Note: the PDK is modified. The flow below ran on IHP SG13G2 with a modified .lib file, in which the cells' delays, pin capacitances and power were randomly rescaled. The results are therefore not those of the original IHP SG13G2. The other PDK files (.lef, .gds, wire RC) are unchanged.

[config.mk]
export PLATFORM = ihp-sg13g2
export DESIGN_NAME = vga_output_flat
export DESIGN_NICKNAME = d
export VERILOG_FILES = /design/src/rtl/vga_timing_pkg.sv /design/src/rtl/vga_output_if.sv /design/src/rtl/vga_output_sync_delay_line.sv /design/src/rtl/vga_output.sv /design/src/flat_wrapper.sv
export SDC_FILE = /design/constraint.sdc
export NUM_CORES = 1
export LEC_CHECK = 0
export CAP_MARGIN = 20
export CORE_MARGIN = 25
export CORE_UTILIZATION = 61
export CTS_CLUSTER_DIAMETER = 80
export DETAILED_ROUTE_END_ITERATION = 12
export DONT_BUFFER_PORTS = 1
export LIB_FILES = /design/modified/sg13g2_stdcell_typ_1p20V_25C.lib
export PLACE_DENSITY_LB_ADDON = 0.1
export SLEW_MARGIN = 10
export SYNTH_ARGS = -nofsm -noshare
export SYNTH_HDL_FRONTEND = slang
export SYNTH_HIERARCHICAL = 1
export SYNTH_SLANG_ARGS = --single-unit
[constraint.sdc]
create_clock -name clk -period 1.45 [get_ports clk]
set_clock_uncertainty 0.1 [all_clocks]
set_input_delay 0.2175 -clock clk [delete_from_list [all_inputs] [get_ports clk]]
set_output_delay 0.2175 -clock clk [all_outputs]
set_load 0.05 [all_outputs]
[src/rtl/vga_timing_pkg.sv]
// ============================================================================
// Module   : vga_timing_pkg
// Brief    : Shared VGA timing constants, widths and sync bundle type.
// Revision : 1.0 - initial release
// ============================================================================
`default_nettype none

package vga_timing_pkg;

  localparam int COORD_W  = 10;
  localparam int COLOUR_W = 4;

  // 640x480@60 defaults
  localparam int DEF_H_ACTIVE = 640;
  localparam int DEF_H_FP     = 16;
  localparam int DEF_H_SYNC   = 96;
  localparam int DEF_H_BP     = 48;
  localparam int DEF_V_ACTIVE = 480;
  localparam int DEF_V_FP     = 10;
  localparam int DEF_V_SYNC   = 2;
  localparam int DEF_V_BP     = 33;

  typedef struct packed {
    logic hs;
    logic vs;
    logic active;
  } sync_t;

  function automatic int h_total(input int act, input int fp, input int sw, input int bp);
    return act + fp + sw + bp;
  endfunction

  function automatic int v_total(input int act, input int fp, input int sw, input int bp);
    return act + fp + sw + bp;
  endfunction

endpackage

`default_nettype wire

[src/rtl/vga_output_if.sv]
// ============================================================================
// Module   : vga_output_if
// Brief    : Pixel timing, colour return and DAC-side signals of vga_output.
// Revision : 1.0 - initial release
// ============================================================================
`default_nettype none

interface vga_output_if;
  import vga_timing_pkg::*;

  logic                pix_ce;
  logic [COORD_W-1:0]  x;
  logic [COORD_W-1:0]  y;
  logic                active;
  logic                frame_end;
  logic [COLOUR_W-1:0] red;
  logic [COLOUR_W-1:0] green;
  logic [COLOUR_W-1:0] blue;
  logic [COLOUR_W-1:0] vga_r;
  logic [COLOUR_W-1:0] vga_g;
  logic [COLOUR_W-1:0] vga_b;
  logic                vga_hs;
  logic                vga_vs;

  modport master (
    output pix_ce, x, y, active, frame_end,
    output vga_r, vga_g, vga_b, vga_hs, vga_vs,
    input  red, green, blue
  );

  modport slave (
    input  pix_ce, x, y, active, frame_end,
    input  vga_r, vga_g, vga_b, vga_hs, vga_vs,
    output red, green, blue
  );

endinterface

`default_nettype wire

[src/rtl/vga_output_sync_delay_line.sv]
// ============================================================================
// Module   : sync_delay_line
// Brief    : DEPTH-stage shift register with clock enable and sync reset value.
// Revision : 1.0 - initial release
// ============================================================================
`default_nettype none

module sync_delay_line #(
  parameter int               DEPTH   = 2,
  parameter int               WIDTH   = 3,
  parameter logic [WIDTH-1:0] RST_VAL = '0
) (
  input  wire logic             clk,
  input  wire logic             reset_n,
  input  wire logic             i_ce,
  input  wire logic [WIDTH-1:0] i_d,
  output logic      [WIDTH-1:0] o_q
);

  logic [DEPTH*WIDTH-1:0] r_sr;

  generate
    if (DEPTH == 1) begin : g_one
      always_ff @(posedge clk) begin
        if (!reset_n)  r_sr <= RST_VAL;
        else if (i_ce) r_sr <= i_d;
      end
    end else begin : g_many
      always_ff @(posedge clk) begin
        if (!reset_n)  r_sr <= {DEPTH{RST_VAL}};
        else if (i_ce) r_sr <= {r_sr[(DEPTH-1)*WIDTH-1:0], i_d};
      end
    end
  endgenerate

  assign o_q = r_sr[DEPTH*WIDTH-1 -: WIDTH];

endmodule

`default_nettype wire

[src/rtl/vga_output.sv]
// ============================================================================
// Module   : vga_output
// Brief    : VGA raster timing, coordinates, frame strobe and aligned DAC outputs.
// Revision : 1.0 - initial release
// ============================================================================
`default_nettype none

module vga_output
  import vga_timing_pkg::*;
#(
  parameter int   CLK_DIV    = 2,
  parameter int   H_ACTIVE   = DEF_H_ACTIVE,
  parameter int   H_FP       = DEF_H_FP,
  parameter int   H_SYNC     = DEF_H_SYNC,
  parameter int   H_BP       = DEF_H_BP,
  parameter int   V_ACTIVE   = DEF_V_ACTIVE,
  parameter int   V_FP       = DEF_V_FP,
  parameter int   V_SYNC     = DEF_V_SYNC,
  parameter int   V_BP       = DEF_V_BP,
  parameter int   PIPE_DELAY = 2,
  parameter logic SYNC_POL   = 1'b0
) (
  input wire logic      clk,
  input wire logic      reset_n,
  vga_output_if.master  io_vga
);

  localparam int H_TOTAL = h_total(H_ACTIVE, H_FP, H_SYNC, H_BP);
  localparam int V_TOTAL = v_total(V_ACTIVE, V_FP, V_SYNC, V_BP);
  localparam int DIV_W   = (CLK_DIV > 1) ? $clog2(CLK_DIV) : 1;

  localparam logic [DIV_W-1:0]   c_div_last = DIV_W'(CLK_DIV - 1);
  localparam logic [COORD_W-1:0] c_h_last   = COORD_W'(H_TOTAL - 1);
  localparam logic [COORD_W-1:0] c_v_last   = COORD_W'(V_TOTAL - 1);
  localparam logic [COORD_W-1:0] c_h_active = COORD_W'(H_ACTIVE);
  localparam logic [COORD_W-1:0] c_v_active = COORD_W'(V_ACTIVE);
  localparam logic [COORD_W-1:0] c_v_fe_y   = COORD_W'(V_ACTIVE - 1);
  localparam logic [COORD_W-1:0] c_hs_start = COORD_W'(H_ACTIVE + H_FP);
  localparam logic [COORD_W-1:0] c_hs_end   = COORD_W'(H_ACTIVE + H_FP + H_SYNC);
  localparam logic [COORD_W-1:0] c_vs_start = COORD_W'(V_ACTIVE + V_FP);
  localparam logic [COORD_W-1:0] c_vs_end   = COORD_W'(V_ACTIVE + V_FP + V_SYNC);

  logic [DIV_W-1:0]    r_div;
  logic                r_pix_ce;
  logic                r_run;
  logic [COORD_W-1:0]  r_x;
  logic [COORD_W-1:0]  r_y;
  logic                r_frame_end;
  logic [COLOUR_W-1:0] r_vga_r;
  logic [COLOUR_W-1:0] r_vga_g;
  logic [COLOUR_W-1:0] r_vga_b;
  logic                r_vga_hs;
  logic                r_vga_vs;

  logic [DIV_W-1:0]    w_div_next;
  logic                w_h_last;
  logic                w_v_last;
  sync_t               w_dl_in;
  sync_t               w_dl_out;

  assign w_div_next = (r_div == c_div_last) ? '0 : r_div + DIV_W'(1);
  assign w_h_last   = (r_x == c_h_last);
  assign w_v_last   = (r_y == c_v_last);

  // pix_ce is registered so it is low in every reset cycle, including CLK_DIV=1
  always_ff @(posedge clk) begin
    if (!reset_n) begin
      r_div    <= '0;
      r_pix_ce <= 1'b0;
      r_run    <= 1'b0;
    end else begin
      r_div    <= w_div_next;
      r_pix_ce <= (w_div_next == c_div_last);
      r_run    <= 1'b1;
    end
  end

  always_ff @(posedge clk) begin
    if (!reset_n) begin
      r_x         <= '0;
      r_y         <= '0;
      r_frame_end <= 1'b0;
    end else begin
      r_frame_end <= r_pix_ce && w_h_last && (r_y == c_v_fe_y);
      if (r_pix_ce) begin
        r_x <= w_h_last ? '0 : r_x + COORD_W'(1);
        if (w_h_last) r_y <= w_v_last ? '0 : r_y + COORD_W'(1);
      end
    end
  end

  assign w_dl_in.hs     = (r_x >= c_hs_start && r_x < c_hs_end) ? SYNC_POL : ~SYNC_POL;
  assign w_dl_in.vs     = (r_y >= c_vs_start && r_y < c_vs_end) ? SYNC_POL : ~SYNC_POL;
  assign w_dl_in.active = r_run && (r_x < c_h_active) && (r_y < c_v_active);

  sync_delay_line #(
    .DEPTH   (PIPE_DELAY),
    .WIDTH   ($bits(sync_t)),
    .RST_VAL ({~SYNC_POL, ~SYNC_POL, 1'b0})
  ) u_sync_dl (
    .clk     (clk),
    .reset_n (reset_n),
    .i_ce    (r_pix_ce),
    .i_d     (w_dl_in),
    .o_q     (w_dl_out)
  );

  always_ff @(posedge clk) begin
    if (!reset_n) begin
      r_vga_r  <= '0;
      r_vga_g  <= '0;
      r_vga_b  <= '0;
      r_vga_hs <= ~SYNC_POL;
      r_vga_vs <= ~SYNC_POL;
    end else if (r_pix_ce) begin
      r_vga_r  <= w_dl_out.active ? io_vga.red   : '0;
      r_vga_g  <= w_dl_out.active ? io_vga.green : '0;
      r_vga_b  <= w_dl_out.active ? io_vga.blue  : '0;
      r_vga_hs <= w_dl_out.hs;
      r_vga_vs <= w_dl_out.vs;
    end
  end

  assign io_vga.pix_ce    = r_pix_ce;
  assign io_vga.x         = r_x;
  assign io_vga.y         = r_y;
  assign io_vga.active    = w_dl_in.active;
  assign io_vga.frame_end = r_frame_end;
  assign io_vga.vga_r     = r_vga_r;
  assign io_vga.vga_g     = r_vga_g;
  assign io_vga.vga_b     = r_vga_b;
  assign io_vga.vga_hs    = r_vga_hs;
  assign io_vga.vga_vs    = r_vga_vs;

endmodule

`default_nettype wire

[src/flat_wrapper.sv]
// flat-port wrapper written by rule: the top's interface ports become plain ports
module vga_output_flat import vga_timing_pkg::*;
#(
  parameter int   CLK_DIV    = 2,
  parameter int   H_ACTIVE   = DEF_H_ACTIVE,
  parameter int   H_FP       = DEF_H_FP,
  parameter int   H_SYNC     = DEF_H_SYNC,
  parameter int   H_BP       = DEF_H_BP,
  parameter int   V_ACTIVE   = DEF_V_ACTIVE,
  parameter int   V_FP       = DEF_V_FP,
  parameter int   V_SYNC     = DEF_V_SYNC,
  parameter int   V_BP       = DEF_V_BP,
  parameter int   PIPE_DELAY = 2,
  parameter logic SYNC_POL   = 1'b0
)
  (clk, reset_n, io_vga_pix_ce, io_vga_x, io_vga_y, io_vga_active, io_vga_frame_end, io_vga_vga_r, io_vga_vga_g, io_vga_vga_b, io_vga_vga_hs, io_vga_vga_vs, io_vga_red, io_vga_green, io_vga_blue);
  vga_output_if io_vga_i ();
  input wire logic clk;
  input wire logic reset_n;
  output wire logic [$bits(io_vga_i.pix_ce)-1:0] io_vga_pix_ce;
  output wire logic [$bits(io_vga_i.x)-1:0] io_vga_x;
  output wire logic [$bits(io_vga_i.y)-1:0] io_vga_y;
  output wire logic [$bits(io_vga_i.active)-1:0] io_vga_active;
  output wire logic [$bits(io_vga_i.frame_end)-1:0] io_vga_frame_end;
  output wire logic [$bits(io_vga_i.vga_r)-1:0] io_vga_vga_r;
  output wire logic [$bits(io_vga_i.vga_g)-1:0] io_vga_vga_g;
  output wire logic [$bits(io_vga_i.vga_b)-1:0] io_vga_vga_b;
  output wire logic [$bits(io_vga_i.vga_hs)-1:0] io_vga_vga_hs;
  output wire logic [$bits(io_vga_i.vga_vs)-1:0] io_vga_vga_vs;
  input wire logic [$bits(io_vga_i.red)-1:0] io_vga_red;
  input wire logic [$bits(io_vga_i.green)-1:0] io_vga_green;
  input wire logic [$bits(io_vga_i.blue)-1:0] io_vga_blue;
  assign io_vga_pix_ce = io_vga_i.pix_ce;
  assign io_vga_x = io_vga_i.x;
  assign io_vga_y = io_vga_i.y;
  assign io_vga_active = io_vga_i.active;
  assign io_vga_frame_end = io_vga_i.frame_end;
  assign io_vga_vga_r = io_vga_i.vga_r;
  assign io_vga_vga_g = io_vga_i.vga_g;
  assign io_vga_vga_b = io_vga_i.vga_b;
  assign io_vga_vga_hs = io_vga_i.vga_hs;
  assign io_vga_vga_vs = io_vga_i.vga_vs;
  assign io_vga_i.red = io_vga_red;
  assign io_vga_i.green = io_vga_green;
  assign io_vga_i.blue = io_vga_blue;
  vga_output #(.CLK_DIV(CLK_DIV), .H_ACTIVE(H_ACTIVE), .H_FP(H_FP), .H_SYNC(H_SYNC), .H_BP(H_BP), .V_ACTIVE(V_ACTIVE), .V_FP(V_FP), .V_SYNC(V_SYNC), .V_BP(V_BP), .PIPE_DELAY(PIPE_DELAY), .SYNC_POL(SYNC_POL)) u_core (.clk(clk), .reset_n(reset_n), .io_vga(io_vga_i));
endmodule
[ihp-sg13g2_excerpts/config.mk]
# From ihp-sg13g2/config.mk (excerpt)
# The design's config.mk overrides what is set with ?=.
export DONT_USE_CELLS += \
sg13g2_lgcp_1 \
sg13g2_sighold \
sg13g2_slgcp_1 \
sg13g2_dfrbp_2
export CORE_MARGIN ?= 17.5
export PLACE_DENSITY ?= 0.65
export MIN_ROUTING_LAYER    ?= Metal2
export MAX_ROUTING_LAYER    ?= Metal5
[ihp-sg13g2_excerpts/tech.lef]
# From ihp-sg13g2/lef/sg13g2_tech.lef (excerpt)
LAYER Metal1
  TYPE ROUTING ;
  DIRECTION HORIZONTAL ;
  PITCH 0.42 ;
  WIDTH 0.16 ;
END Metal1
LAYER Metal2
  TYPE ROUTING ;
  DIRECTION VERTICAL ;
  PITCH 0.48 ;
  WIDTH 0.20 ;
END Metal2
LAYER Metal3
  TYPE ROUTING ;
  DIRECTION HORIZONTAL ;
  PITCH 0.42 ;
  WIDTH 0.20 ;
END Metal3
LAYER Metal4
  TYPE ROUTING ;
  DIRECTION VERTICAL ;
  PITCH 0.48 ;
  WIDTH 0.20 ;
END Metal4
LAYER Metal5
  TYPE ROUTING ;
  DIRECTION HORIZONTAL ;
  PITCH 0.42 ;
  WIDTH 0.20 ;
END Metal5
# From ihp-sg13g2/lef/sg13g2_stdcell.lef (excerpt)
SITE CoreSite
  CLASS CORE ;
  SIZE 0.48 BY 3.78 ;
END CoreSite
[ihp-sg13g2_excerpts/setRC.tcl]
# From ihp-sg13g2/setRC.tcl (excerpt)
# kohm/um and pF/um, for estimates until the routed wires are extracted.
set_layer_rc -layer Metal2 -resistance 2.53519E-03 -capacitance 1.69121E-04
set_layer_rc -layer Metal3 -resistance 1.54329E-03 -capacitance 1.82832E-04
set_layer_rc -layer Metal4 -resistance 6.31424E-04 -capacitance 1.66454E-04
set_layer_rc -layer Metal5 -resistance 6.84051E-04 -capacitance 8.57431E-05
set_wire_rc -signal -resistance 2.07259E-03 -capacitance 1.73072E-04
set_wire_rc -clock -resistance 2.48603E-03 -capacitance 1.44812E-04
[ihp-sg13g2_excerpts/modified/cells.lib]
/* modified .lib: these are not the original PDK's values */
/* Excerpt of the modified library that the flow read. Cells: for some kinds of gate, the type with
   the most total area after synthesis (run 1). Some cells of the worst setup path after synthesis
   (run 1) are included. Some of that path's arcs have their delay table, with only the index points
   near the path's slews and loads. Further tables are examples, with their first few index points
   only. Other cells, attributes and tables are omitted. */
/* /design/modified/sg13g2_stdcell_typ_1p20V_25C.lib (modified) */
library (sg13g2_stdcell_typ_1p20V_25C) {
  delay_model : table_lookup;
  capacitive_load_unit (1,pf);
  leakage_power_unit : "1pW";
  time_unit : "1ns";
  voltage_unit : "1V";
  nom_voltage : 1.2;
  power_lut_template (POWER_7x7ds1) {
    variable_1 : input_transition_time;
    variable_2 : total_output_net_capacitance;
  }
  lu_table_template (TIMING_DELAY_7x7ds1) {
    variable_1 : input_net_transition;
    variable_2 : total_output_net_capacitance;
  }
  power_lut_template (passive_POWER_7x1ds1) {
    variable_1 : input_transition_time;
  }
  cell (sg13g2_a22oi_1) {
    area : 10.8486;
    cell_leakage_power : 156.917;
    pin (Y) {
      direction : "output";
      function : "!((A1*A2)+(B1*B2))";
      timing () {
        related_pin : "A1";
        timing_sense : negative_unate;
        timing_type : combinational;
        cell_rise (TIMING_DELAY_7x7ds1) {
          index_1 ("0.0186, 0.0966, 0.174");
          index_2 ("0.001, 0.0234, 0.039");
          values ( \
            "0.0378527, 0.129885, 0.193019", \
            "0.0574196, 0.153199, 0.216594", \
            "0.0690554, 0.172605, 0.236567" \
          );
        }
      }
    }
    pin (A1) {
      direction : "input";
      capacitance : 0.00297947;
    }
    pin (A2) {
      direction : "input";
      capacitance : 0.00297186;
    }
    pin (B1) {
      direction : "input";
      capacitance : 0.00291636;
    }
    pin (B2) {
      direction : "input";
      capacitance : 0.00289477;
    }
  }
  cell (sg13g2_and2_1) {
    area : 9.072;
    cell_leakage_power : 118.345;
    pin (X) {
      direction : "output";
      function : "(A*B)";
      timing () {
        related_pin : "B";
        timing_sense : positive_unate;
        timing_type : combinational;
        cell_rise (TIMING_DELAY_7x7ds1) {
          index_1 ("0.0186, 0.0966");
          index_2 ("0.001, 0.0234, 0.039");
          values ( \
            "0.0503137, 0.099192, 0.130141", \
            "0.0722652, 0.121704, 0.152693" \
          );
        }
      }
    }
    pin (A) {
      direction : "input";
      capacitance : 0.00312735;
    }
    pin (B) {
      direction : "input";
      capacitance : 0.00311943;
    }
  }
  cell (sg13g2_buf_1) {
    area : 7.2576;
    cell_leakage_power : 82.7377;
    pin (X) {
      direction : "output";
      function : "A";
      timing () {
        related_pin : "A";
        timing_sense : positive_unate;
        timing_type : combinational;
        cell_rise (TIMING_DELAY_7x7ds1) {
          index_1 ("0.0186, 0.0966");
          index_2 ("0.001, 0.0234");
          values ( \
            "0.0392637, 0.0910989", \
            "0.0655497, 0.11789" \
          );
        }
      }
    }
    pin (A) {
      direction : "input";
      capacitance : 0.00221812;
    }
  }
  cell (sg13g2_dfrbpq_1) {
    area : 48.9888;
    cell_leakage_power : 566.673;
    pin (Q) {
      direction : "output";
      function : "IQ";
      timing () {
        related_pin : "CLK";
        timing_sense : non_unate;
        timing_type : rising_edge;
        cell_fall (TIMING_DELAY_7x7ds1) {
          index_1 ("0.0186, 0.0966, 0.174");
          index_2 ("0.0648, 0.108");
          values ( \
            "0.243696, 0.321127", \
            "0.274348, 0.351657", \
            "0.294758, 0.372065" \
          );
        }
      }
    }
    pin (CLK) {
      direction : "input";
      capacitance : 0.00351749;
      internal_power () {
        rise_power (passive_POWER_7x1ds1) {
          index_1 ("0.0186, 0.0966");
          values ( \
            "0.0131457, 0.012686" \
          );
        }
      }
    }
    pin (D) {
      direction : "input";
      capacitance : 0.00180292;
    }
    pin (RESET_B) {
      direction : "input";
      capacitance : 0.00646006;
    }
    ff (IQ,IQN) {
      clear : "RESET_B'";
      clocked_on : "CLK";
      next_state : "D";
    }
  }
  cell (sg13g2_inv_1) {
    area : 5.4432;
    cell_leakage_power : 81.9042;
    pin (Y) {
      direction : "output";
      function : "!(A)";
      timing () {
        related_pin : "A";
        timing_sense : negative_unate;
        timing_type : combinational;
        cell_rise (TIMING_DELAY_7x7ds1) {
          index_1 ("0.0186, 0.0966");
          index_2 ("0.001, 0.0234");
          values ( \
            "0.0150122, 0.0619747", \
            "0.0290784, 0.0929867" \
          );
        }
      }
    }
    pin (A) {
      direction : "input";
      capacitance : 0.00298215;
    }
  }
  cell (sg13g2_mux2_1) {
    area : 18.144;
    cell_leakage_power : 219.242;
    pin (X) {
      direction : "output";
      function : "(!S*A0)+(S*A1)";
      timing () {
        related_pin : "A1";
        timing_sense : positive_unate;
        timing_type : combinational;
        cell_rise (TIMING_DELAY_7x7ds1) {
          index_1 ("0.174, 0.3294, 0.6408, 1.263");
          index_2 ("0.001, 0.0234, 0.039");
          values ( \
            "0.116047, 0.185677, 0.225216", \
            "0.144133, 0.218645, 0.258291", \
            "0.183147, 0.2678, 0.307598", \
            "0.233042, 0.334399, 0.375603" \
          );
        }
      }
    }
    pin (A0) {
      direction : "input";
      capacitance : 0.00383716;
    }
    pin (A1) {
      direction : "input";
      capacitance : 0.00398076;
    }
    pin (S) {
      direction : "input";
      capacitance : 0.00696943;
    }
  }
  cell (sg13g2_nand3_1) {
    area : 9.072;
    cell_leakage_power : 94.1596;
    pin (Y) {
      direction : "output";
      function : "!(A*B*C)";
      timing () {
        related_pin : "C";
        timing_sense : negative_unate;
        timing_type : combinational;
        cell_fall (TIMING_DELAY_7x7ds1) {
          index_1 ("0.0186, 0.0966");
          index_2 ("0.001, 0.0234");
          values ( \
            "0.0377197, 0.127059", \
            "0.0547093, 0.147684" \
          );
        }
      }
      internal_power () {
        related_pin : "C";
        rise_power (POWER_7x7ds1) {
          index_1 ("0.0186, 0.0966");
          index_2 ("0.001, 0.0234, 0.039");
          values ( \
            "0.0030036, 0.00301882, 0.00296823", \
            "0.00273245, 0.00288256, 0.00287515" \
          );
        }
      }
    }
    pin (A) {
      direction : "input";
      capacitance : 0.00322534;
    }
    pin (B) {
      direction : "input";
      capacitance : 0.00337063;
    }
    pin (C) {
      direction : "input";
      capacitance : 0.00333667;
    }
  }
  cell (sg13g2_nor2_1) {
    area : 7.2576;
    cell_leakage_power : 115.264;
    pin (Y) {
      direction : "output";
      function : "!(A+B)";
      timing () {
        related_pin : "B";
        timing_sense : negative_unate;
        timing_type : combinational;
        cell_rise (TIMING_DELAY_7x7ds1) {
          index_1 ("0.0186, 0.0966");
          index_2 ("0.039, 0.0648");
          values ( \
            "0.257977, 0.406183", \
            "0.293381, 0.442158" \
          );
        }
      }
      internal_power () {
        related_pin : "B";
        rise_power (POWER_7x7ds1) {
          index_1 ("0.0186, 0.0966, 0.174");
          index_2 ("0.001, 0.0234, 0.039");
          values ( \
            "0.00173909, 0.00206437, 0.00206633", \
            "0.00167415, 0.00186717, 0.00189482", \
            "0.00179412, 0.00184995, 0.00186477" \
          );
        }
      }
    }
    pin (A) {
      direction : "input";
      capacitance : 0.00395288;
    }
    pin (B) {
      direction : "input";
      capacitance : 0.00379478;
    }
  }
  cell (sg13g2_o21ai_1) {
    area : 9.072;
    cell_leakage_power : 115.242;
    pin (Y) {
      direction : "output";
      function : "!((A1+A2)*B1)";
      timing () {
        related_pin : "A1";
        timing_sense : negative_unate;
        timing_type : combinational;
        cell_rise (TIMING_DELAY_7x7ds1) {
          index_1 ("0.174, 0.3294");
          index_2 ("0.001, 0.0234, 0.039");
          values ( \
            "0.0763023, 0.190123, 0.262505", \
            "0.0939206, 0.224129, 0.299551" \
          );
        }
      }
    }
    pin (A1) {
      direction : "input";
      capacitance : 0.00397843;
    }
    pin (A2) {
      direction : "input";
      capacitance : 0.00394191;
    }
    pin (B1) {
      direction : "input";
      capacitance : 0.00378736;
    }
  }
  cell (sg13g2_or3_1) {
    area : 12.7008;
    cell_leakage_power : 101.196;
    pin (X) {
      direction : "output";
      function : "(A+B+C)";
      timing () {
        related_pin : "A";
        timing_sense : positive_unate;
        timing_type : combinational;
        cell_rise (TIMING_DELAY_7x7ds1) {
          index_1 ("0.0186, 0.0966");
          index_2 ("0.001, 0.0234, 0.039");
          values ( \
            "0.0451895, 0.0925379, 0.123135", \
            "0.0738094, 0.121434, 0.152003" \
          );
        }
      }
    }
    pin (A) {
      direction : "input";
      capacitance : 0.00254235;
    }
    pin (B) {
      direction : "input";
      capacitance : 0.00247708;
    }
    pin (C) {
      direction : "input";
      capacitance : 0.00235502;
    }
  }
  cell (sg13g2_tiehi) {
    area : 7.2576;
    cell_leakage_power : 47.6142;
    pin (L_HI) {
      direction : "output";
      function : "1";
    }
  }
  cell (sg13g2_xnor2_1) {
    area : 14.5152;
    cell_leakage_power : 155.814;
    pin (Y) {
      direction : "output";
      function : "!(A^B)";
      timing () {
        related_pin : "A";
        timing_sense : non_unate;
        timing_type : combinational;
        cell_rise (TIMING_DELAY_7x7ds1) {
          index_1 ("0.0186, 0.0966, 0.174");
          index_2 ("0.001, 0.0234");
          values ( \
            "0.0549401, 0.188279", \
            "0.0827572, 0.220769", \
            "0.100038, 0.248831" \
          );
        }
      }
    }
    pin (A) {
      direction : "input";
      capacitance : 0.00562179;
    }
    pin (B) {
      direction : "input";
      capacitance : 0.00508831;
    }
  }
}
(results with the modified .lib)
* The excerpt's cells in the synthesized netlist (run 1)
** Instances and area
- dfrbpq_1 :: count 43, area 2106.5 um^2
- nor2_1 :: count 28, area 203.2 um^2
- nand3_1 :: count 19, area 172.4 um^2
- a22oi_1 :: count 11, area 119.3 um^2
- xnor2_1 :: count 8, area 116.1 um^2
- and2_1 :: count 7, area 63.5 um^2
- buf_1 :: count 7, area 50.8 um^2
- or3_1 :: count 4, area 50.8 um^2
- inv_1 :: count 9, area 49.0 um^2
- o21ai_1 :: count 5, area 45.4 um^2
- mux2_1 :: count 2, area 36.3 um^2
- tiehi :: count 2, area 14.5 um^2
- other types (15) :: count 59, area 669.5 um^2
- all cells :: count 204, area 3697.3 um^2

* Slew, load and delay along the worst setup path after synthesis (run 1)
OpenSTA, ideal clock, no wires.
** Start of the path
- Kind :: reg2reg
- Launch clock arrival :: 0.0000 ns
** Arcs
- dfrbpq_1 :: pins CLK->Q, edges rise->fall, slew at the input 0.0000 ns, fanout 7, output load 0.0759 pF, arc delay 0.2563 ns
- o21ai_1 :: pins A1->Y, edges fall->rise, slew at the input 0.1905 ns, fanout 1, output load 0.0035 pF, arc delay 0.0909 ns
- nand3_1 :: pins C->Y, edges rise->fall, slew at the input 0.0644 ns, fanout 1, output load 0.0037 pF, arc delay 0.0587 ns
- nor2_1 :: pins B->Y, edges fall->rise, slew at the input 0.0395 ns, fanout 2, output load 0.0540 pF, arc delay 0.3540 ns
- mux2_1 :: pins A1->X, edges rise->rise, slew at the input 0.4533 ns, fanout 1, output load 0.0032 pF, arc delay 0.1673 ns
- and2_1 :: pins B->X, edges rise->rise, slew at the input 0.0467 ns, fanout 1, output load 0.0018 pF, arc delay 0.0600 ns
** End of the path
- Data arrival time :: 0.9872 ns
- Required time :: 1.2574 ns
- Path slack :: 0.2702 ns

(results with the modified .lib)
==> results of run 1 <==
-- final timing paths --
kind | startpoint | endpoint | slack, ns | cells past startpoint
setup / recovery | u_core/io_vga.y[9] | io_vga_active | 0.22 | 3
hold / removal | reset_n | u_core/io_vga.frame_end | 0.02 | 1
setup reg to reg | u_core/io_vga.x[5] | u_core/io_vga.x[9] | 0.27 | 6
hold reg to reg | u_core/u_sync_dl/r_sr[5] | u_core/u_sync_dl/r_sr[5] | 0.14 | 2
-- kinds of logic after synthesis --
| kind of cell | synth area share [%] |
|---|---|
| AO/OA/AOI/OAI | 5.93 |
| AND/OR/NAND/NOR | 23.8 |
| multiplexers | 0.981 |
| buffers and inverters | 5.99 |
| other | 0.393 |
| XOR/XNOR | 5.89 |
| flip-flops | 57.0 |
-- metrics by stage --
step	setup WS [ns]	hold WS (ns)	instance area [µm²]	power, mW
finish	0.220	0.0172	4280	2.65
global route	0.127	0.00761	4280	2.72
CTS	0.193	0.000103	4250	2.66
detailed placement	0.286	0.136	4030	2.05
global placement	0.346	0.130	4030	2.04
floorplan	0.270	0.120	4000	2.04
-- layout by cell type (no fill, tap or decap), drive strengths merged --
master / n
nand4: 5
a22oi: 11
nand2b: 5
nand2: 18
dlygate4sd3: 3
nand3: 19
and4: 4
xnor2: 8
inv: 9
nor2b: 3
nor2: 29
nor3: 2
o21ai: 5
dfrbpq: 43
a21oi: 6
tiehi: 43
nor4: 3
and2: 7
buf: 42
or3: 4
xor2: 7
mux2: 2
-- state kept, by name (all words and copies together) (netlist names) --
| register | cells |
|---|---|
| u_core/io_vga.vga_hs | 1 |
| u_core/io_vga.vga_r | 4 |
| u_core/io_vga.vga_b | 4 |
| u_core/u_sync_dl/r_sr | 6 |
| u_core/io_vga.pix_ce | 1 |
| u_core/r_run | 1 |
| u_core/io_vga.frame_end | 1 |
| u_core/io_vga.x | 10 |
| u_core/io_vga.vga_vs | 1 |
| u_core/io_vga.y | 10 |
| u_core/io_vga.vga_g | 4 |
-- cell type report --
class | instances | share of cell area [%]
inverters | 9 | 1.14
clock buffers | 14 | 4.75
tie cells | 43 | 7.29
repair buffers | 31 | 5.93
multi-input cells | 138 | 31.7
flip-flops and latches | 43 | 49.2
-- critical path, stage by stage (launching register included) --
cell and delay (ns):
dfrbpq_1 0.30, nor3_1 0.13, nor2_1 0.12, buf_1 0.19
-- layer usage --
layer | vias up | GRT usage (%) | routed length, µm
Metal5 | - | 0 | 0
Metal4 | 0 | 0 | 85
Metal3 | 25 | 8.44 | 2920
Metal2 | 668 | 15.8 | 3730
Metal1 | 826 | - | -
-- where the power goes --
group	internal, mW	total (mW)	switching [mW]
sequential	1.92	1.94	0.0195
clock	0.321	0.619	0.297
combinational	0.0269	0.0938	0.0669
-- timing repair --
item	CTS	global route
hold buffers	1	2
endpoints found under the hold margin	4	5
endpoints found under the setup margin	0	0
==> results.yml, run 1 <==
synthesis:
  synthCells: 204
  synth_cell_types: 27
  yosysWarnings: 5
  synth_top_area_share_pct: 57.0
  synth_ff_type: "dfrbpq_1"
  synth_top_area_cell: "dfrbpq_1"
  yosysMostFrequentCell: "dfrbpq_1"
  synthTopCellsByArea: "dfrbpq_1 (57%), nor2_1 (5.5%), nand3_1 (4.7%), nand2_1 (3.5%), a22oi_1 (3.2%)"
  synth_seq_cells: 43
  synth_common_cells: "dfrbpq_1 (43), nor2_1 (28), nand3_1 (19), nand2_1 (18), a22oi_1 (11)"
  synth-seq-area-share_pct: 57.0
  synth_area_um2: 3700
  syn_avg_cell_area_um2: 18.1
grt:
  track_usage_pct: 5.84
  antenna_found_initial: 0
  grt_max_degree: 12
  grt_pass1_wl_mm: 10.1
  grt_pass1_vias: 1522
  gr-total-overflow: 0
clock_network:
  htreeDepth: 3
  clkSinkCount: 43
  clk_pin_slew_ns: 0.04
  clock_path_buffers: 2
  cts_buffers: 9
  cts_tree: "built"
  cts_resized: 0
  cts_root_buffer: "buf_4"
  cts_setup_buffers: 0
  clock_latency_ns: 0.18
cells_and_area:
  fill_cells: 265
  multi_input_area_um2: 1360
  nNetsFinal: 289
  area_growth_pct: 15.8
  regArea_um2: 2110
  drive_gt1_share_pct: 6.47
  n_antenna_cell: 0
  final-instance-count-excl-fill: 278
  final_util_pct: 73.3
die:
  die_area_um2: 16300
  io_pins: 51
  n_tap_cell: 0
  start_util_pct: 63.3
  die_y_um: 128
  rows: 20
  chipWidth_um: 128
  placeableCoreArea_um2: 5840
detailed_routing:
  routed_wl_mm: 6.74
  ant_nets: 0
  first_iter_violations: 76
  avgRoutedWirePerCell_um: 24.2
  vias: 1519
  via_per_inst: 5.46
  drc: 0
  drt-pass1-iter-count: 4
timing:
  maxSlewHeadroom_pct: 88.9
  hold_viol: 0
  min_period_over_period_pct: 84.8
  period_minus_slack_ns: 1.23
  tightest_slew_ns: 0.277
  finalSetupViolations: 0
  fmax_ghz: 0.813
  slew_violations: 0
  grt_setup_unrepaired: "false"
  setup_tns_ns: 0
  drv_fanout: 0
placement:
  gp_congestion: 0.537
  hpwlAfterDp_mm: 5.36
  port_buffers: 0
  placedCellCount: 261
power:
  p_per_area_nw_per_um2: 619
  peakVddDrop_mv: 4.81
  p_leak_nw: 106
outcome:
  status: "complete, no violations"
setup_path:
  worst-setup-path-type: "reg2out"
  critPathRequiredTime_ns: 1.13
  start_kind: "register"
  path_max_fanout: 6
  crit_arrival_ns: 0.91
  cp-end-kind: "primary output"
run:
  cap_violations: 0
worst_hold_path:
  holdCritPathClass: "in2reg"
Note: power is estimated with default switching activity, not from simulation.
==> run 2: changes to the inputs <==
- clock period: 1.45 -> 1.15 ns (I/O delays scaled with it)
(results with the modified .lib)
==> results.yml, run 2 (synthesis gave the netlist of run 1 again) <==
die:
  n_tap_cell: 0
  rows: 20
  die_y_um: 128
  start_util_pct: 63.3
  placeableCoreArea_um2: 5840
  io_pins: 51
  die_area_um2: 16300
  chipWidth_um: 128
power:
  peakVddDrop_mv: 4.97
  p_leak_nw: 98.6
  finalPower_mw: 3.36
  p_per_area_nw_per_um2: 767
timing:
  tightest_slew_ns: 0.281
  drv_fanout: 0
  period_minus_slack_ns: 1.07
  slew_violations: 0
  setup_tns_ns: 0
  maxSlewHeadroom_pct: 88.8
  grt_setup_unrepaired: "false"
  hold_viol: 0
  whs_ns: 0.00927
  setup_ws_ns: 0.0847
  min_period_over_period_pct: 92.6
  fmax_ghz: 0.939
  finalSetupViolations: 0
grt:
  grt_pass1_wl_mm: 10.6
  track_usage_pct: 5.95
  gr-total-overflow: 0
  grt_pass1_vias: 1594
  antenna_found_initial: 0
  grt_max_degree: 13
setup_path:
  cp-end-kind: "primary output"
  reg2reg_from: "u_core/io_vga.x[4]"
  r2r_cells: 6
  crit_arrival_ns: 0.79
  regToRegSetupSlack_ns: 0.09
  crit_buf_inv: 1
  reg2reg_to: "u_core/io_vga.y[6]"
  slowest_stage: "dfrbpq_1"
  critPathTopFamily: "simple AND/OR/NAND/NOR gates"
  worstPathCellList: "nand3_1, nor3_2, nor2_2, buf_2"
  start_kind: "register"
  worst-setup-path-type: "reg2out"
  path_max_fanout: 4
  critPathRequiredTime_ns: 0.88
  cp_slowest_stage_delay_ns: 0.16
outcome:
  status: "complete, no violations"
detailed_routing:
  avgRoutedWirePerCell_um: 24.3
  ant_nets: 0
  routed_wl_mm: 6.99
  metal2_length_mm: 3.90
  vias: 1601
  dr_wl_metal4_um: 88
  drt-pass1-iter-count: 4
  metal3_length_mm: 3.01
  first_iter_violations: 131
  via_per_inst: 5.56
  drc: 0
  topRoutingLayerUsed: "Metal4"
placement:
  port_buffers: 0
  hpwlAfterDp_mm: 5.34
  placed_cell_area_um2: 4070
  placedCellCount: 266
  pre_cts_slack_ns: 0.108
  gp_congestion: 0.532
cells_and_area:
  final_cell_mix: "tiehi (43), dfrbpq_1 (42), buf_1 (34), nor2_1 (27), nand3_1 (19)"
  regArea_um2: 2110
  fill_cells: 274
  stdcell_area_um2: 4390
  final_common_cell: "tiehi"
  drive_gt1_share_pct: 7.64
  multi_input_area_um2: 1370
  n_antenna_cell: 0
  area_growth_pct: 18.6
  nNetsFinal: 299
  final_util_pct: 75.1
  final-instance-count-excl-fill: 288
clock_network:
  cts_root_buffer: "buf_4"
  htreeDepth: 3
  clkSinkCount: 43
  clock_latency_ns: 0.17
  clk_pin_slew_ns: 0.04
  cts_buffers: 9
  cts_tree: "built"
  clock_path_buffers: 2
worst_hold_path:
  min_path_cells: 2
  hold_start: "io_vga_blue[0]"
  hold_end: "u_core/io_vga.vga_b[0]"
  holdCritPathClass: "in2reg"
run:
  cap_violations: 0
## run 2: where the power goes
part           switching, mW  total (mW)  internal (mW)
logic                 0.0856       0.125         0.0392
clock network          0.385       0.790          0.405
registers             0.0274        2.45           2.42
## run 2: how the worst max path moves through the flow
stage                         startpoint                  endpoint  cells after the start
floorplan             u_core/io_vga.x[4]        u_core/io_vga.y[6]                      7
global placement    u_core/io_vga.pix_ce  u_core/u_sync_dl/r_sr[0]                      4
detailed placement    u_core/io_vga.x[1]        u_core/io_vga.x[5]                      7
CTS                   u_core/io_vga.y[8]             io_vga_active                      4
global route          u_core/io_vga.x[1]        u_core/io_vga.y[1]                      6
finish                u_core/io_vga.y[7]             io_vga_active                      4
## run 2: worst reg2reg max path: stages (launching register included)
cell and delay, ns:
dfrbpq_1 0.17, nor2b_2 0.12, and4_1 0.20, nand4_1 0.09
buf_1 0.11, xnor2_1 0.11, nor2_1 0.05
## run 2: cell type report
type	count	share of cell area, %
Sequential cell	43	48.1
Inverter	9	1.12
Clock buffer	14	4.63
Multi-Input combinational cell	138	31.2
Tie cell	43	7.12
Timing Repair Buffer	41	7.90
## run 2: per-layer routing
layer   track usage [%]  up-vias
Metal1                -      844
Metal2             15.9      735
Metal3             8.77       22
Metal4                0        0
Metal5                0        -
## run 2: repair_timing
action | CTS | global route
setup endpoints to repair | 0 | 2
setup buffers | 0 | 1
hold endpoints to repair | 14 | 1
gates resized for setup | 0 | 1
hold buffers | 4 | 1
==> run 3: changes to the inputs <==
- REMOVE_ABC_BUFFERS: unset -> 1
(results with the modified .lib)
==> results.yml, run 3 (synthesis gave the netlist of run 1 again) <==
timing:
  drv_fanout: 0
  slew_violations: 0
  maxSlewHeadroom_pct: 90.3
  min_period_over_period_pct: 94.0
  finalSetupViolations: 0
  period_minus_slack_ns: 1.08
  setup_tns_ns: 0
  setup_ws_ns: 0.0684
  fmax_ghz: 0.925
  hold_viol: 0
  tightest_slew_ns: 0.243
setup_path:
  path_max_fanout: 4
  critPathTopFamily: "simple AND/OR/NAND/NOR gates"
  start_kind: "register"
  slowest_stage: "dfrbpq_1"
  crit_buf_inv: 1
  cp_slowest_stage_delay_ns: 0.16
  critPathRequiredTime_ns: 0.88
  worst-setup-path-type: "reg2out"
  crit_arrival_ns: 0.81
  worstPathCellList: "nand3_1, nor3_2, nor2_1, buf_2"
  cp-end-kind: "primary output"
placement:
  hpwlAfterDp_mm: 5.47
  pre_cts_slack_ns: 0.132
  port_buffers: 0
  gp_congestion: 0.530
  placedCellCount: 266
grt:
  grt_pass1_vias: 1573
  grt_pass1_wl_mm: 10.7
  grt_max_degree: 13
  antenna_found_initial: 0
  track_usage_pct: 6.06
  gr-total-overflow: 0
cells_and_area:
  multi_input_area_um2: 1360
  nNetsFinal: 302
  final_cell_mix: "dfrbpq_1 (43), tiehi (43), buf_1 (33), nor2_1 (28), nand3_1 (19)"
  regArea_um2: 2110
  fill_cells: 251
  drive_gt1_share_pct: 6.87
  final-instance-count-excl-fill: 291
  area_growth_pct: 20.0
  n_antenna_cell: 0
clock_network:
  cts_tree: "built"
  cts_root_buffer: "buf_4"
  clock_path_buffers: 2
  clk_pin_slew_ns: 0.04
  htreeDepth: 3
  cts_setup_buffers: 0
  clkSinkCount: 43
  cts_buffers: 9
  clock_latency_ns: 0.17
power:
  p_leak_nw: 101
  peakVddDrop_mv: 6.71
  p_per_area_nw_per_um2: 759
outcome:
  status: "complete, no violations"
detailed_routing:
  ant_nets: 0
  avgRoutedWirePerCell_um: 25.3
  drt-pass1-iter-count: 4
  first_iter_violations: 99
  via_per_inst: 5.61
  vias: 1632
  routed_wl_mm: 7.36
  drc: 0
die:
  die_y_um: 128
  rows: 20
  n_tap_cell: 0
  placeableCoreArea_um2: 5840
  start_util_pct: 63.3
  chipWidth_um: 128
  die_area_um2: 16300
  io_pins: 51
worst_hold_path:
  holdCritPathClass: "in2reg"
run:
  cap_violations: 0
[run 3: routing by layer]
layer   wire length, µm  part of all wire (%)  GRT usage, %
Metal5                0                     0             0
Metal3             2890                    39          8.84
Metal2             4160                    57          15.8
Metal4              313                   4.3         0.492
[run 3: stage by stage]
| stage | hold WS, ns | area [µm²] | power (mW) | util, % |
|---|---|---|---|---|
| 6_report | 0.0115 | 4440 | 3.37 | 76.0 |
| 5_1_grt | -0.00130 | 4440 | 3.47 | 76.0 |
| 3_5_place_dp | 0.109 | 4060 | 2.58 | 69.6 |
| 2_1_floorplan | 0.0986 | 3820 | 2.55 | - |
| 3_3_place_gp | 0.109 | 4060 | 2.58 | 69.6 |
| 4_1_cts | 0.00531 | 4330 | 3.37 | 74.2 |
[run 3: final timing paths]
path | start | to | slack [ns] | cells past startpoint
hold / removal | io_vga_green[0] | u_core/io_vga.vga_g[0] | 0.01 | 2
setup reg to reg | u_core/io_vga.x[4] | u_core/io_vga.y[6] | 0.12 | 6
hold reg to reg | u_core/u_sync_dl/r_sr[1] | u_core/u_sync_dl/r_sr[4] | 0.14 | 2
setup / recovery | u_core/io_vga.y[7] | io_vga_active | 0.07 | 4
[run 3: timing repair]
item                                   4_1_cts  5_1_grt
setup endpoints to repair                    1        1
endpoints found under the hold margin       16        5
resized for setup                            1        1
hold buffers                                 4        5
pin swaps                                    0        0
cloned                                       0        0
[run 3: power breakdown]
group	total (mW)	internal, mW	switching, mW
clock network	0.787	0.405	0.382
logic	0.138	0.0461	0.0917
registers	2.44	2.42	0.0238
total	3.37	2.87	0.498
[run 3: cell type report]
class                   instances  share of cell area [%]
tie cells                      43                    7.03
inverters                       9                    1.10
multi-input cells             138                    30.7
flip-flops and latches         43                    47.5
repair buffers                 44                    9.12
clock buffers                  14                    4.58
